## src/rtl/stopwatch_pkg.sv

```systemverilog
// Shared types and constants for the stopwatch control path.
// The FSM state encoding is fixed so that other blocks and the display logic see stable values.
package stopwatch_pkg;

    typedef enum logic [1:0] {
        IDLE    = 2'b00,
        RUNNING = 2'b01,
        PAUSED  = 2'b10
    } state_t;

    localparam int MAX_SECONDS_DEFAULT = 10;

endpackage

```

## src/rtl/stopwatch_rise_detect.sv

```systemverilog
// Rising-edge detector for a synchronized button level.
// The history flop resets to 1, so a button held through reset produces no edge.
module rise_detect (
    input  logic clk,
    input  logic n_rst,
    input  logic din_i,
    output logic rise_o
);

    logic prev_q;

    always_ff @(posedge clk) begin
        if (!n_rst) begin
            prev_q <= 1'b1;
        end else begin
            prev_q <= din_i;
        end
    end

    assign rise_o = din_i & ~prev_q;

endmodule

```

## src/rtl/stopwatch_ctrl.sv

```systemverilog
// Stopwatch control FSM: run/pause/clear sequencing, seconds counter and optional lap capture.
// Lap capture is compiled in only when STOPWATCH_LAP_EN is defined.
module stopwatch_ctrl
    import stopwatch_pkg::*;
#(
    parameter int  MAX_SECONDS = MAX_SECONDS_DEFAULT,
    localparam int SEC_W       = $clog2(MAX_SECONDS)
) (
    input  logic             clk,
    input  logic             n_rst,
    input  logic             start_stop,
    input  logic             clear,
    input  logic             lap,
    input  logic             second_tick,
    output logic             timer_enable,
    output logic             running,
    output logic [SEC_W-1:0] seconds,
    output logic             wrap,
    output logic [SEC_W-1:0] lap_seconds,
    output logic             lap_valid
);

    localparam logic [SEC_W-1:0] SEC_LAST = SEC_W'(MAX_SECONDS - 1);

    state_t           state_q;
    logic [SEC_W-1:0] seconds_q, seconds_d;
    logic             wrap_q, wrap_d;
    logic             ss_rise, clr_rise, count_en;

    rise_detect u_ss_rise (
        .clk    (clk),
        .n_rst  (n_rst),
        .din_i  (start_stop),
        .rise_o (ss_rise)
    );

    rise_detect u_clr_rise (
        .clk    (clk),
        .n_rst  (n_rst),
        .din_i  (clear),
        .rise_o (clr_rise)
    );

    // Counting keys off the current state, so a tick coincident with a pause still counts.
    assign count_en = (state_q == RUNNING) && second_tick;

    always_comb begin
        seconds_d = seconds_q;
        wrap_d    = 1'b0;
        if (count_en) begin
            if (seconds_q == SEC_LAST) begin
                seconds_d = '0;
                wrap_d    = 1'b1;
            end else begin
                seconds_d = seconds_q + SEC_W'(1);
            end
        end
    end

    always_ff @(posedge clk) begin
        if (!n_rst) begin
            state_q   <= IDLE;
            seconds_q <= '0;
            wrap_q    <= 1'b0;
        end else if (clr_rise) begin
            state_q   <= IDLE;
            seconds_q <= '0;
            wrap_q    <= 1'b0;
        end else begin
            seconds_q <= seconds_d;
            wrap_q    <= wrap_d;
            if (ss_rise) begin
                case (state_q)
                    IDLE:    state_q <= RUNNING;
                    RUNNING: state_q <= PAUSED;
                    PAUSED:  state_q <= RUNNING;
                    default: state_q <= IDLE;
                endcase
            end
        end
    end

    assign timer_enable = (state_q == RUNNING);
    assign running      = (state_q == RUNNING);
    assign seconds      = seconds_q;
    assign wrap         = wrap_q;

`ifdef STOPWATCH_LAP_EN
    logic [SEC_W-1:0] lap_seconds_q;
    logic             lap_valid_q;
    logic             lap_rise;

    rise_detect u_lap_rise (
        .clk    (clk),
        .n_rst  (n_rst),
        .din_i  (lap),
        .rise_o (lap_rise)
    );

    // The snapshot takes the pre-update count, even when a tick lands in the same cycle.
    always_ff @(posedge clk) begin
        if (!n_rst || clr_rise) begin
            lap_seconds_q <= '0;
            lap_valid_q   <= 1'b0;
        end else if (lap_rise && (state_q == RUNNING)) begin
            lap_seconds_q <= seconds_q;
            lap_valid_q   <= 1'b1;
        end
    end

    assign lap_seconds = lap_seconds_q;
    assign lap_valid   = lap_valid_q;
`else
    logic unused_lap;
    assign unused_lap  = lap;
    assign lap_seconds = '0;
    assign lap_valid   = 1'b0;
`endif

endmodule

```

## config.mk

```make
export PLATFORM = ihp-sg13g2
export DESIGN_NAME = stopwatch_ctrl
export DESIGN_NICKNAME = d
export VERILOG_FILES = /design/src/rtl/stopwatch_pkg.sv /design/src/rtl/stopwatch_rise_detect.sv /design/src/rtl/stopwatch_ctrl.sv
export SDC_FILE = /design/constraint.sdc
export NUM_CORES = 1
export LEC_CHECK = 0
export ABC_AREA = 1
export BUFFER_PORTS_ARGS = -buffer_cell sg13g2_buf_2
export CORE_AREA = 18 18 81 84
export DETAILED_ROUTE_END_ITERATION = 16
export DIE_AREA = 0 0 99 102
export GPL_TIMING_DRIVEN = 0
export PLACE_DENSITY = 0.36
export RECOVER_POWER = 50
export SYNTH_ARGS = -nofsm -noshare
export SYNTH_HDL_FRONTEND = slang
export SYNTH_SLANG_ARGS = --single-unit
```

## constraint.sdc

```tcl
create_clock -name clk -period 1 [get_ports clk]
set_input_delay 0.25 -clock clk [delete_from_list [all_inputs] [get_ports clk]]
set_output_delay 0.25 -clock clk [all_outputs]
set_load 0.05 [all_outputs]
```

# Word level (Yosys, flattened, before mapping)
# Cells that the tools add are included.
# word_totals
mem_count	0
input_bits	6
rom_bits	0
ramBits	0
latch_bits	0
out_inout_bits	12
regBits	9
# op_classes
div_mod_pow	0
magnitude_cmp	0
addsub	1
muxes	3
shift	0
n_eq_ne	3
n_reduce_logical	5
bitwise	6
mul	0
# op_table
op	count
$add A4 B1 Y4 const B	1
$eq A4 B4 Y1 const B	1
$mux W4	1
$not A1 Y1	4
$pmux W2 S2	1
$reduce_or A2 Y1	2
$reduce_or A3 Y1	1
$and A1 B1 Y1	2
$eq A2 B1 Y1 const B	1
$eq A2 B2 Y1 const B	1
$logic_not A2 Y1	1
$logic_and A1 B1 Y1	1
$mux W1	1

# Logic depth before layout (Yosys ltp)
# Gate-level depths: netlist (run 1).
# logic_depth
ltp_word	4
ltp_mapped	7
mapped_depth_nobuf	7

# Hierarchy
# From an unflattened synthesis (run 1), not the netlist that was laid out.
# hier_totals
cells_unflattened	61
area_unflattened_um2	905.4
# modules_own_cells
module	cells_each	instances	area_each_um2
stopwatch_ctrl	51	1	727.6
rise_detect	5	2	88.9

# Least setup slack after synthesis (run 1)
# Ideal clock, no wire load.
# synth_timing
kind	register to output
startpoint	register state_q[1]
endpoint	output port timer_enable
required_time_ps	750
slack_ps	58
stages_incl_launch_ff	5
n_path_buf	1
arrival_ps	692
path_cell_list	dfrbpq_1 inv_4 nand2_2 inv_1 buf_1
# synth_via
elab_chain_cells	1
# synth_rtl
item	line	source
from (decl)	stopwatch_ctrl.sv:25	state_t state_q;
from (signal assigned)	stopwatch_ctrl.sv:62	state_q <= IDLE;
from (signal assigned)	stopwatch_ctrl.sv:66	state_q <= IDLE;
from (signal assigned)	stopwatch_ctrl.sv:74	IDLE: state_q <= RUNNING;
$eq A2 B1 Y1	-	
to (decl)	stopwatch_ctrl.sv:15	output logic timer_enable,
# No other way between the ends.

# Final worst setup path (run 1)
# layout_timing
startpoint	register state_q[1]
endpoint	output port timer_enable
# layout_via
elab_chain_cells	1
# layout_rtl
item	line	source
$eq A2 B1 Y1	stopwatch_ctrl.sv:83	assign timer_enable = (state_q == RUNNING);
# No other way between the ends.

==> impl_results.md, run 1 <==
- Syn Area/Cell: 14.2 sq um
- MaxCap Viol Count: 0
- DIE AREA: 10100 sq um
- Design area: 1050 sq um
- DRC: 0
- Ant diodes: 0
- IO buf count: 11
- CP Class: flop to output port
- Chip Height: 102 um
- CP Capture Type: output port
- Largest net degree at the start of global routing: 7
- CP Launch Type: flop
- Distinct cells, synth: 15
- RSZ-0062 raised after global routing: no
- Max-fanout violation count: 0
- Tot Pwr: 0.000728 W
- Clock-pin slew on the worst setup and hold paths: 60 ps
- Synth area leader: dfrbpq_1
- Drt initial violations: 10
- Worst skew pair latency: 160 ps
- Initial Util: 0.202
- Dpl cell area: 998 sq um
- Slew headroom: 0.908
- Power share of the clock group: 0.199
- Total wire length: roughly 1.4 mm
- Final Setup Violations: 0
- Worst setup margin: 92.0 ps
- CTS tree: done
- Worst Clk Skew: 6.09 ps
- Area grow syn2layout: 29.5%
- RD Place Congestion: approximately 0.5
- DR WL/cell: 16.5 um
- DRT antenna net count: 0
- Final hold vios: 0
- Worst-path maximum fanout: 3
- Net Switching: ~0.00014 W
- N_taps: 0
- Final Cycle Share: 0.908
- Antenna violations before repair: 0
- Critical Path AT: 660 ps
- Sequential area share after synthesis: 0.544
- Core area: between 4000 and 5000 sq um
- Synthesized instance count: 57
- Post-Synthesis Cell Area: 811 sq um
- Critical Path RT: 750 ps
- Via count: 340
- Period minus WS final: 908 ps
- F_max: about 1.1 GHz
- PD cells: 693 nW/um^2
- Clock Sink Count: 9
- Peak supply drop: 3.34 mV
- Sequential power share: 0.685
- Row count: 17
- Post-synth top area share: 0.544
- Post-CTS Hold Buffers: 0
- DIE WIDTH: between 90 and 100 um
- Vias in the first global route: 363
- Status: completed
- I/O pin cnt: 18
- Leakage: 184 nW
- Comb pwr share: 0.116
- Sw Ratio: 0.199
- Final HPWL DP: 1.15 mm
- Proportion of layout cells with a drive suffix above 1: 0.200
- Post-layout nets: 92
- Clock Tree Buf Depth: 2
- CTS Buf Count: 3
- H-tree levels: 1
- Pre-CTS setup slack: ~170 ps
- Congestion Overflow GR: 0
- Sum Neg Setup Slack: 0 ps
- Root Buffer: buf_2
- Largest cells by area after synthesis: dfrbpq_1, nand2_1, nor2_1
- Synthesis-stage register bit count: 9
- Hold Crit Class: primary input to flop
- Initial DRT Pass Iterations: 3
- Yosys warns: 1
- Total global-route track usage: 0.0221
- Internal power: 0.000583 W
- First-pass GRT wire length: 2.18 mm
- Pin slew with the least headroom to its limit: 232 ps
- Slew Viols, Final: 0
- Via density: 4.00
## final cells by class
type / instances / area [sq um]
plain buffers: 6 / 43.5
clock buffers: 3 / 27.2
clock inverters: 1 / 5.44
fillers: 300 / 2960
inverters: 7 / 43.5
multi-input cells: 33 / 265
flip-flops and latches: 9 / 445
tie cells: 14 / 102
repair buffers: 12 / 120
## cell families after synthesis
group	count (synthesis)	share of synthesized area
other cells	2	0.0179
buf+inv	13	0.107
simple gates	29	0.280
flops	9	0.544
xor+xnor	1	0.0179
compound gates	3	0.0336
## power by group through the flow
| stage | Combinational, W | Sequential [W] | Clock (W) |
|---|---|---|---|
| 5_1_grt | 0.0000934 | 0.000498 | 0.000176 |
| 2_1_floorplan | 0.0000579 | 0.000509 | 0 |
| 3_3_place_gp | 0.0000792 | 0.000506 | 0 |
| 6_report | 0.0000842 | 0.000499 | 0.000145 |
| 4_1_cts | 0.0000790 | 0.000497 | 0.000155 |
| 3_5_place_dp | 0.0000789 | 0.000506 | 0 |
## layout by cell type, fill, tap and decap left out, drive strengths merged
master	Yosys	routed
nand2	15	15
buf	6	21
nand3	2	2
a21oi	2	2
nand2b	2	2
xnor2	1	1
nor2b	1	1
tielo	1	5
inv	7	8
dfrbpq	9	9
nor2	9	9
tiehi	1	9
o21ai	1	1
## final timing paths
check	start	to	slack (ps)	cells past startpoint
max	state_q[1]$_SDFFE_PP0P_	timer_enable	90	5
min	n_rst	u_ss_rise.prev_q$_SDFF_PN1_	220	2
max reg2reg	state_q[1]$_SDFFE_PP0P_	seconds[1]$_SDFFE_PP0P_	130	7
min reg2reg	state_q[0]$_SDFFE_PP0P_	state_q[1]$_SDFFE_PP0P_	330	2
## sequential cells by signal, summed over array words and instances (netlist names)
name / flops
u_ss_rise.prev_q: 1
seconds: 4
u_clr_rise.prev_q: 1
wrap: 1
state_q: 2
## cell usage after synthesis
library cell and n:
nand2b_1 2, nor2_1 9, buf_1 6, dfrbpq_1 9
inv_4 1, nand3_1 2, nand2_1 14, tiehi 1
inv_1 6, tielo 1, nor2b_2 1, nand2_2 1
o21ai_1 1, xnor2_1 1, a21oi_1 2
## layer usage
metal,GRT usage,vias to the layer above,routed length [um]
Metal5,0,-,0
Metal4,0,0,0
Metal3,0.0357,0,643
Metal2,0.0545,128,756
Metal1,-,212,-
## what timing repair did
item | CTS | global route
resized for setup | 0 | 4
setup buffers | 0 | 1
setup endpoints to repair | 0 | 1
## critical path, cell delays in order, from the launching register on
cell,delay (ps)
dfrbpq_2,210
inv_4,20
nand2_2,50
inv_1,40
buf_1,80
buf_8,90
## through the flow
stage | instances | util | hold WS [ps]
finish | 85 | 0.262 | 222
global route | 85 | 0.262 | 214
CTS | 84 | 0.257 | 220
detailed placement | 80 | 0.249 | 326
global placement | 80 | 0.249 | 325
floorplan | 69 | - | 304
No activity file was read; power rests on OpenSTA's default activity.
==> run 2, diff against run 1 <==
Settings changed: PLACE_DENSITY 0.36 to 0.38.
==> run 2 against run 1 <==
- clock-buffer cell count stayed put
- worst hold slack improved by 0.80 ps
- clock power is essentially flat
- maximum frequency is 1.6% lower
- first-iteration DRC count is 30% higher
- combinational power barely moved
- register-to-register slack gained 100 ps
- largest cell class unchanged
- largest power group unchanged
==> impl_results.md, run 2 (synthesis results as in run 1) <==
- Peak supply drop: about 1.4 mV
- Top Family by Delay on Critical Path: buffers and inverters
- Internal power: 0.000582 W
- Clock Sink Count: 9
- Sum Neg Setup Slack: 0 ps
- I/O pin cnt: 18
- PD cells: 699 nW/um^2
- Final Cycle Share: 0.923
- Clock Tree Buf Depth: 2
- Worst skew pair latency: 160 ps
- CP cell instances: inv_4, nand2_2, inv_1, buf_1, buf_8
- Dpl cell area: about 1000 sq um
- Net Switching: 0.000148 W
- Metal3 wire length: 627 um
- Comb pwr share: 0.115
- Vias in the first global route: 360
- Worst-path maximum fanout: 3
- Max-fanout violation count: 0
- RD Place Congestion: roughly 0.47
- Status: completed
- Hold Crit Class: primary input to flop
- Antenna violations before repair: 0
- Total global-route track usage: 0.0208
- DR WL/cell: roughly 16 um
- Slowest CP cell: dfrbpq_2
- Worst path max stage delay: 210 ps
- Power share of the clock group: 0.203
- Slew Viols, Final: 0
- RSZ-0062 raised after global routing: no
- CP Class: flop to output port
- Final hold vios: 0
- DIE AREA: 10100 sq um
- Post-layout nets: 91
- CTS tree: done
- Sequential power share: 0.682
- Via count: 350
- Metal4 usage: 0
- Pre-CTS setup slack: 167 ps
- Total wire length: ~1.3 mm
- Critical Path RT: 750 ps
- Routed Metal2 length: 691 um
- Max reg flops: 4
- Design area: 1050 sq um
- CP Launch Type: flop
- Area grow syn2layout: 28.9%
- Tot Pwr: 0.000730 W
- Root Buffer: buf_2
- Slew headroom: 0.912
- Period minus WS final: 923 ps
- IO buf count: 11
- Clock-pin slew on the worst setup and hold paths: 60 ps
- Post-layout util: 0.261
- DRC: 0
- Pin slew with the least headroom to its limit: approximately 220 ps
- Chip Height: 102 um
- Commonest cells after routing, fill and taps aside: nand2_1, buf_2, nor2_1, tiehi, dfrbpq_1
- Final Setup Violations: 0
- DIE WIDTH: between 90 and 100 um
- CP Capture Type: output port
- GR Metal2 Demand/Resource: 0.0512
- CTS Buf Count: 3
- F_max: 1.08 GHz
- Via density: 4.17
- Metal4 wire len: 17 um
- Ant diodes: 0
- Worst setup margin: 76.9 ps
- Commonest non-fill, non-tap cell in the layout: nand2_1
- H-tree levels: 1
- Sw Ratio: 0.202
- WP buf/inv: 4
- Core area: 4010 sq um
- DRT antenna net count: 0
- Initial Util: 0.202
- GR Layer Usage Metal3: 0.0334
- Proportion of layout cells with a drive suffix above 1: 0.202
- Row count: 17
- GRT Max-Usage Layer: Metal2
- N_taps: 0
- Largest net degree at the start of global routing: 7
- MaxCap Viol Count: 0
- Congestion Overflow GR: 0
- Worst Clk Skew: around 3.5 ps
- Initial DRT Pass Iterations: 2
- Critical Path AT: 670 ps
- First-pass GRT wire length: 2.09 mm
- Final HPWL DP: around 1.1 mm
- Post-CTS Setup Inserts: 0
- Drt initial violations: 13
- Leakage: roughly 190 nW
[run 2: cell types whose count changed in the layout (fill, tap and decap cells not counted)]
cell / previous run / this run
dfrbpq_1: 7 / 8
buf_1: 8 / 7
dfrbpq_2: 2 / 1
nor2b_2: 0 / 1
nor2b_1: 1 / 0
[run 2: layout make-up]
| class | count | area [sq um] |
|---|---|---|
| Buffer | 6 | 43.5 |
| Clock buffer | 3 | 27.2 |
| Clock inverter | 1 | 5.44 |
| Fill cell | 294 | 2960 |
| Inverter | 7 | 43.5 |
| Multi-Input combinational cell | 33 | 269 |
| Sequential cell | 9 | 443 |
| Tie cell | 14 | 102 |
| Timing Repair Buffer | 11 | 112 |
[run 2: worst paths after layout]
kind,from,to,slack [ps],cells after the start
max,state_q[1]$_SDFFE_PP0P_,timer_enable,80,5
min,n_rst,u_ss_rise.prev_q$_SDFF_PN1_,220,2
max reg2reg,state_q[1]$_SDFFE_PP0P_,seconds[1]$_SDFFE_PP0P_,230,7
min reg2reg,state_q[0]$_SDFFE_PP0P_,state_q[1]$_SDFFE_PP0P_,330,2
[run 2: power by group through the flow]
stage	Clock, W	Combinational (W)	Sequential (W)
6_report	0.000148	0.0000840	0.000498
3_5_place_dp	0	0.0000793	0.000506
2_1_floorplan	0	0.0000579	0.000509
5_1_grt	0.000173	0.0000922	0.000497
4_1_cts	0.000158	0.0000793	0.000497
3_3_place_gp	0	0.0000791	0.000506
[run 2: per-layer routing]
layer	vias to the layer above	part of all wire
Metal5	-	0
Metal4	0	0.013
Metal3	4	0.47
Metal2	136	0.52
Metal1	210	-
[run 2: repair_timing]
action                                  in CTS  in global routing
hold buffers                                 0                  0
endpoints found under the setup margin       0                  1
resized for setup                            0                  3
[run 2: metrics by stage]
stage	cells	hold slack (ps)
after global routing	84	225
after floorplan	69	304
after CTS	84	218
final	84	222
after detailed placement	80	323
after global placement	80	324
==> run 3, diff against run 2 <==
Settings changed: PLACE_DENSITY 0.38 to unset.
==> run 3 against run 2 <==
- sequential share of layout area up 0.42 points
- critical path type unchanged
- sequential power about the same
- largest power group unchanged
- clock power down 5%
- power down 1.6%
- worst hold slack better by 8.7 ps
- clock skew down 3.2 ps
- register-to-register slack worse by 100 ps
- maximum frequency down 1.3%
- critical endpoint unchanged
==> impl_results.md, run 3 (synthesis results as in run 1) <==
- Status: completed
- Internal power: 0.000579 W
- DRT antenna net count: 0
- Total global-route track usage: 0.0201
- Vias in the first global route: between 300 and 400
- Slew headroom: 0.911
- CP Capture Type: output port
- Clock Tree Buf Depth: 2
- CP Launch Type: flop
- RD Place Congestion: about 0.47
- H-tree levels: 1
- CP cell instances: inv_4, nand2_2, inv_1, buf_1, buf_4
- PD cells: 697 nW/um^2
- RSZ-0062 raised after global routing: no
- CP Class: flop to output port
- DIE AREA: approximately 10000 sq um
- Routed Metal2 length: 636 um
- Proportion of layout cells with a drive suffix above 1: 0.179
- Via count: 367
- Period minus WS final: 936 ps
- Metal4 wire len: 9 um
- Commonest cells after routing, fill and taps aside: nand2_1, buf_2, nor2_1, dfrbpq_1, tiehi
- Critical Path AT: 690 ps
- MaxCap Viol Count: 0
- Drt initial violations: 27
- WP buf/inv: 4
- F_max: 1.07 GHz
- Ant diodes: 0
- Pin slew with the least headroom to its limit: roughly 220 ps
- Worst-path maximum fanout: 3
- Clock Sink Count: 9
- Congestion Overflow GR: 0
- CTS tree: done
- Power share of the clock group: 0.196
- Clock-pin slew on the worst setup and hold paths: ~50 ps
- Max-fanout violation count: 0
- DRC: 0
- Top Family by Delay on Critical Path: buffers and inverters
- Sum Neg Setup Slack: 0 ps
- Core area: 4010 sq um
- Total wire length: 1.28 mm
- Final HPWL DP: 1.09 mm
- Metal3 wire length: roughly 630 um
- Leakage: roughly 190 nW
- I/O pin cnt: 18
- Worst path max stage delay: 210 ps
- Post-CTS Setup Inserts: 0
- Initial Util: 0.202
- Antenna violations before repair: 0
- Sw Ratio: 0.194
- Net Switching: 0.000140 W
- DR WL/cell: between 15 and 20 um
- Row count: 17
- Commonest non-fill, non-tap cell in the layout: nand2_1
- Worst skew pair latency: 160 ps
- Final Setup Violations: 0
- Initial DRT Pass Iterations: 3
- Slew Viols, Final: 0
- Sequential power share: 0.693
- Peak supply drop: 2.96 mV
- CTS Buf Count: 3
- Post-layout nets: 91
- Root Buffer: buf_2
- Worst hold margin: 231 ps
- Final Cycle Share: 0.936
- Hold Crit Class: primary input to flop
- Area grow syn2layout: 27.1%
- First-pass GRT wire length: 2.09 mm
- Largest net degree at the start of global routing: 7
- N_taps: 0
- Chip Height: 102 um
- Slowest CP cell: dfrbpq_1
- DIE WIDTH: between 90 and 100 um
- Critical Path RT: 750 ps
- Final hold vios: 0
- IO buf count: 11
- Worst Clk Skew: 0.356 ps
- Via density: 4.37
- Max reg flops: 4
- Comb pwr share: 0.112
-- run 3: power by group through the flow --
stage / sequential, W / clock, W / combinational, W
after floorplan: 0.000509 / 0 / 0.0000579
after global routing: 0.000497 / 0.000162 / 0.0000879
final: 0.000498 / 0.000141 / 0.0000802
after global placement: 0.000505 / 0 / 0.0000782
after detailed placement: 0.000505 / 0 / 0.0000789
after CTS: 0.000498 / 0.000145 / 0.0000792
-- run 3: worst paths after layout --
path	to	start	cells past startpoint	slack [ps]
setup / recovery	timer_enable	state_q[1]$_SDFFE_PP0P_	5	60
hold / removal	u_ss_rise.prev_q$_SDFF_PN1_	n_rst	2	230
setup reg to reg	seconds[3]$_SDFFE_PP0P_	state_q[1]$_SDFFE_PP0P_	7	130
hold reg to reg	seconds[2]$_SDFFE_PP0P_	seconds[2]$_SDFFE_PP0P_	2	330
-- run 3: repair_timing --
item                                    CTS  global route
resized for setup                         0             2
hold endpoints to repair                  0             0
endpoints found under the setup margin    0             1
hold buffers                              0             0
-- run 3: per-layer routing --
metal	global-route usage	share of wire
Metal3	0.0327	0.49
Metal2	0.0494	0.50
Metal4	0	0.0070
Metal5	0	0
-- run 3: metrics by stage --
step	instance area (sq um)	setup slack [ps]	instances	util	total power (W)
detailed placement	998	173	80	0.249	0.000584
global route	1030	6.94	84	0.257	0.000747
global placement	998	192	80	0.249	0.000584
floorplan	898	57.9	69	-	0.000567
CTS	1030	34.7	84	0.257	0.000722
finish	1030	64.2	84	0.257	0.000719
-- run 3: final cells by class --
| type | count | area (sq um) |
|---|---|---|
| Buffer | 6 | 43.5 |
| Clock buffer | 3 | 27.2 |
| Clock inverter | 1 | 5.44 |
| Fill cell | 293 | 2980 |
| Inverter | 7 | 43.5 |
| Multi-Input combinational cell | 33 | 265 |
| Sequential cell | 9 | 441 |
| Tie cell | 14 | 102 |
| Timing Repair Buffer | 11 | 103 |
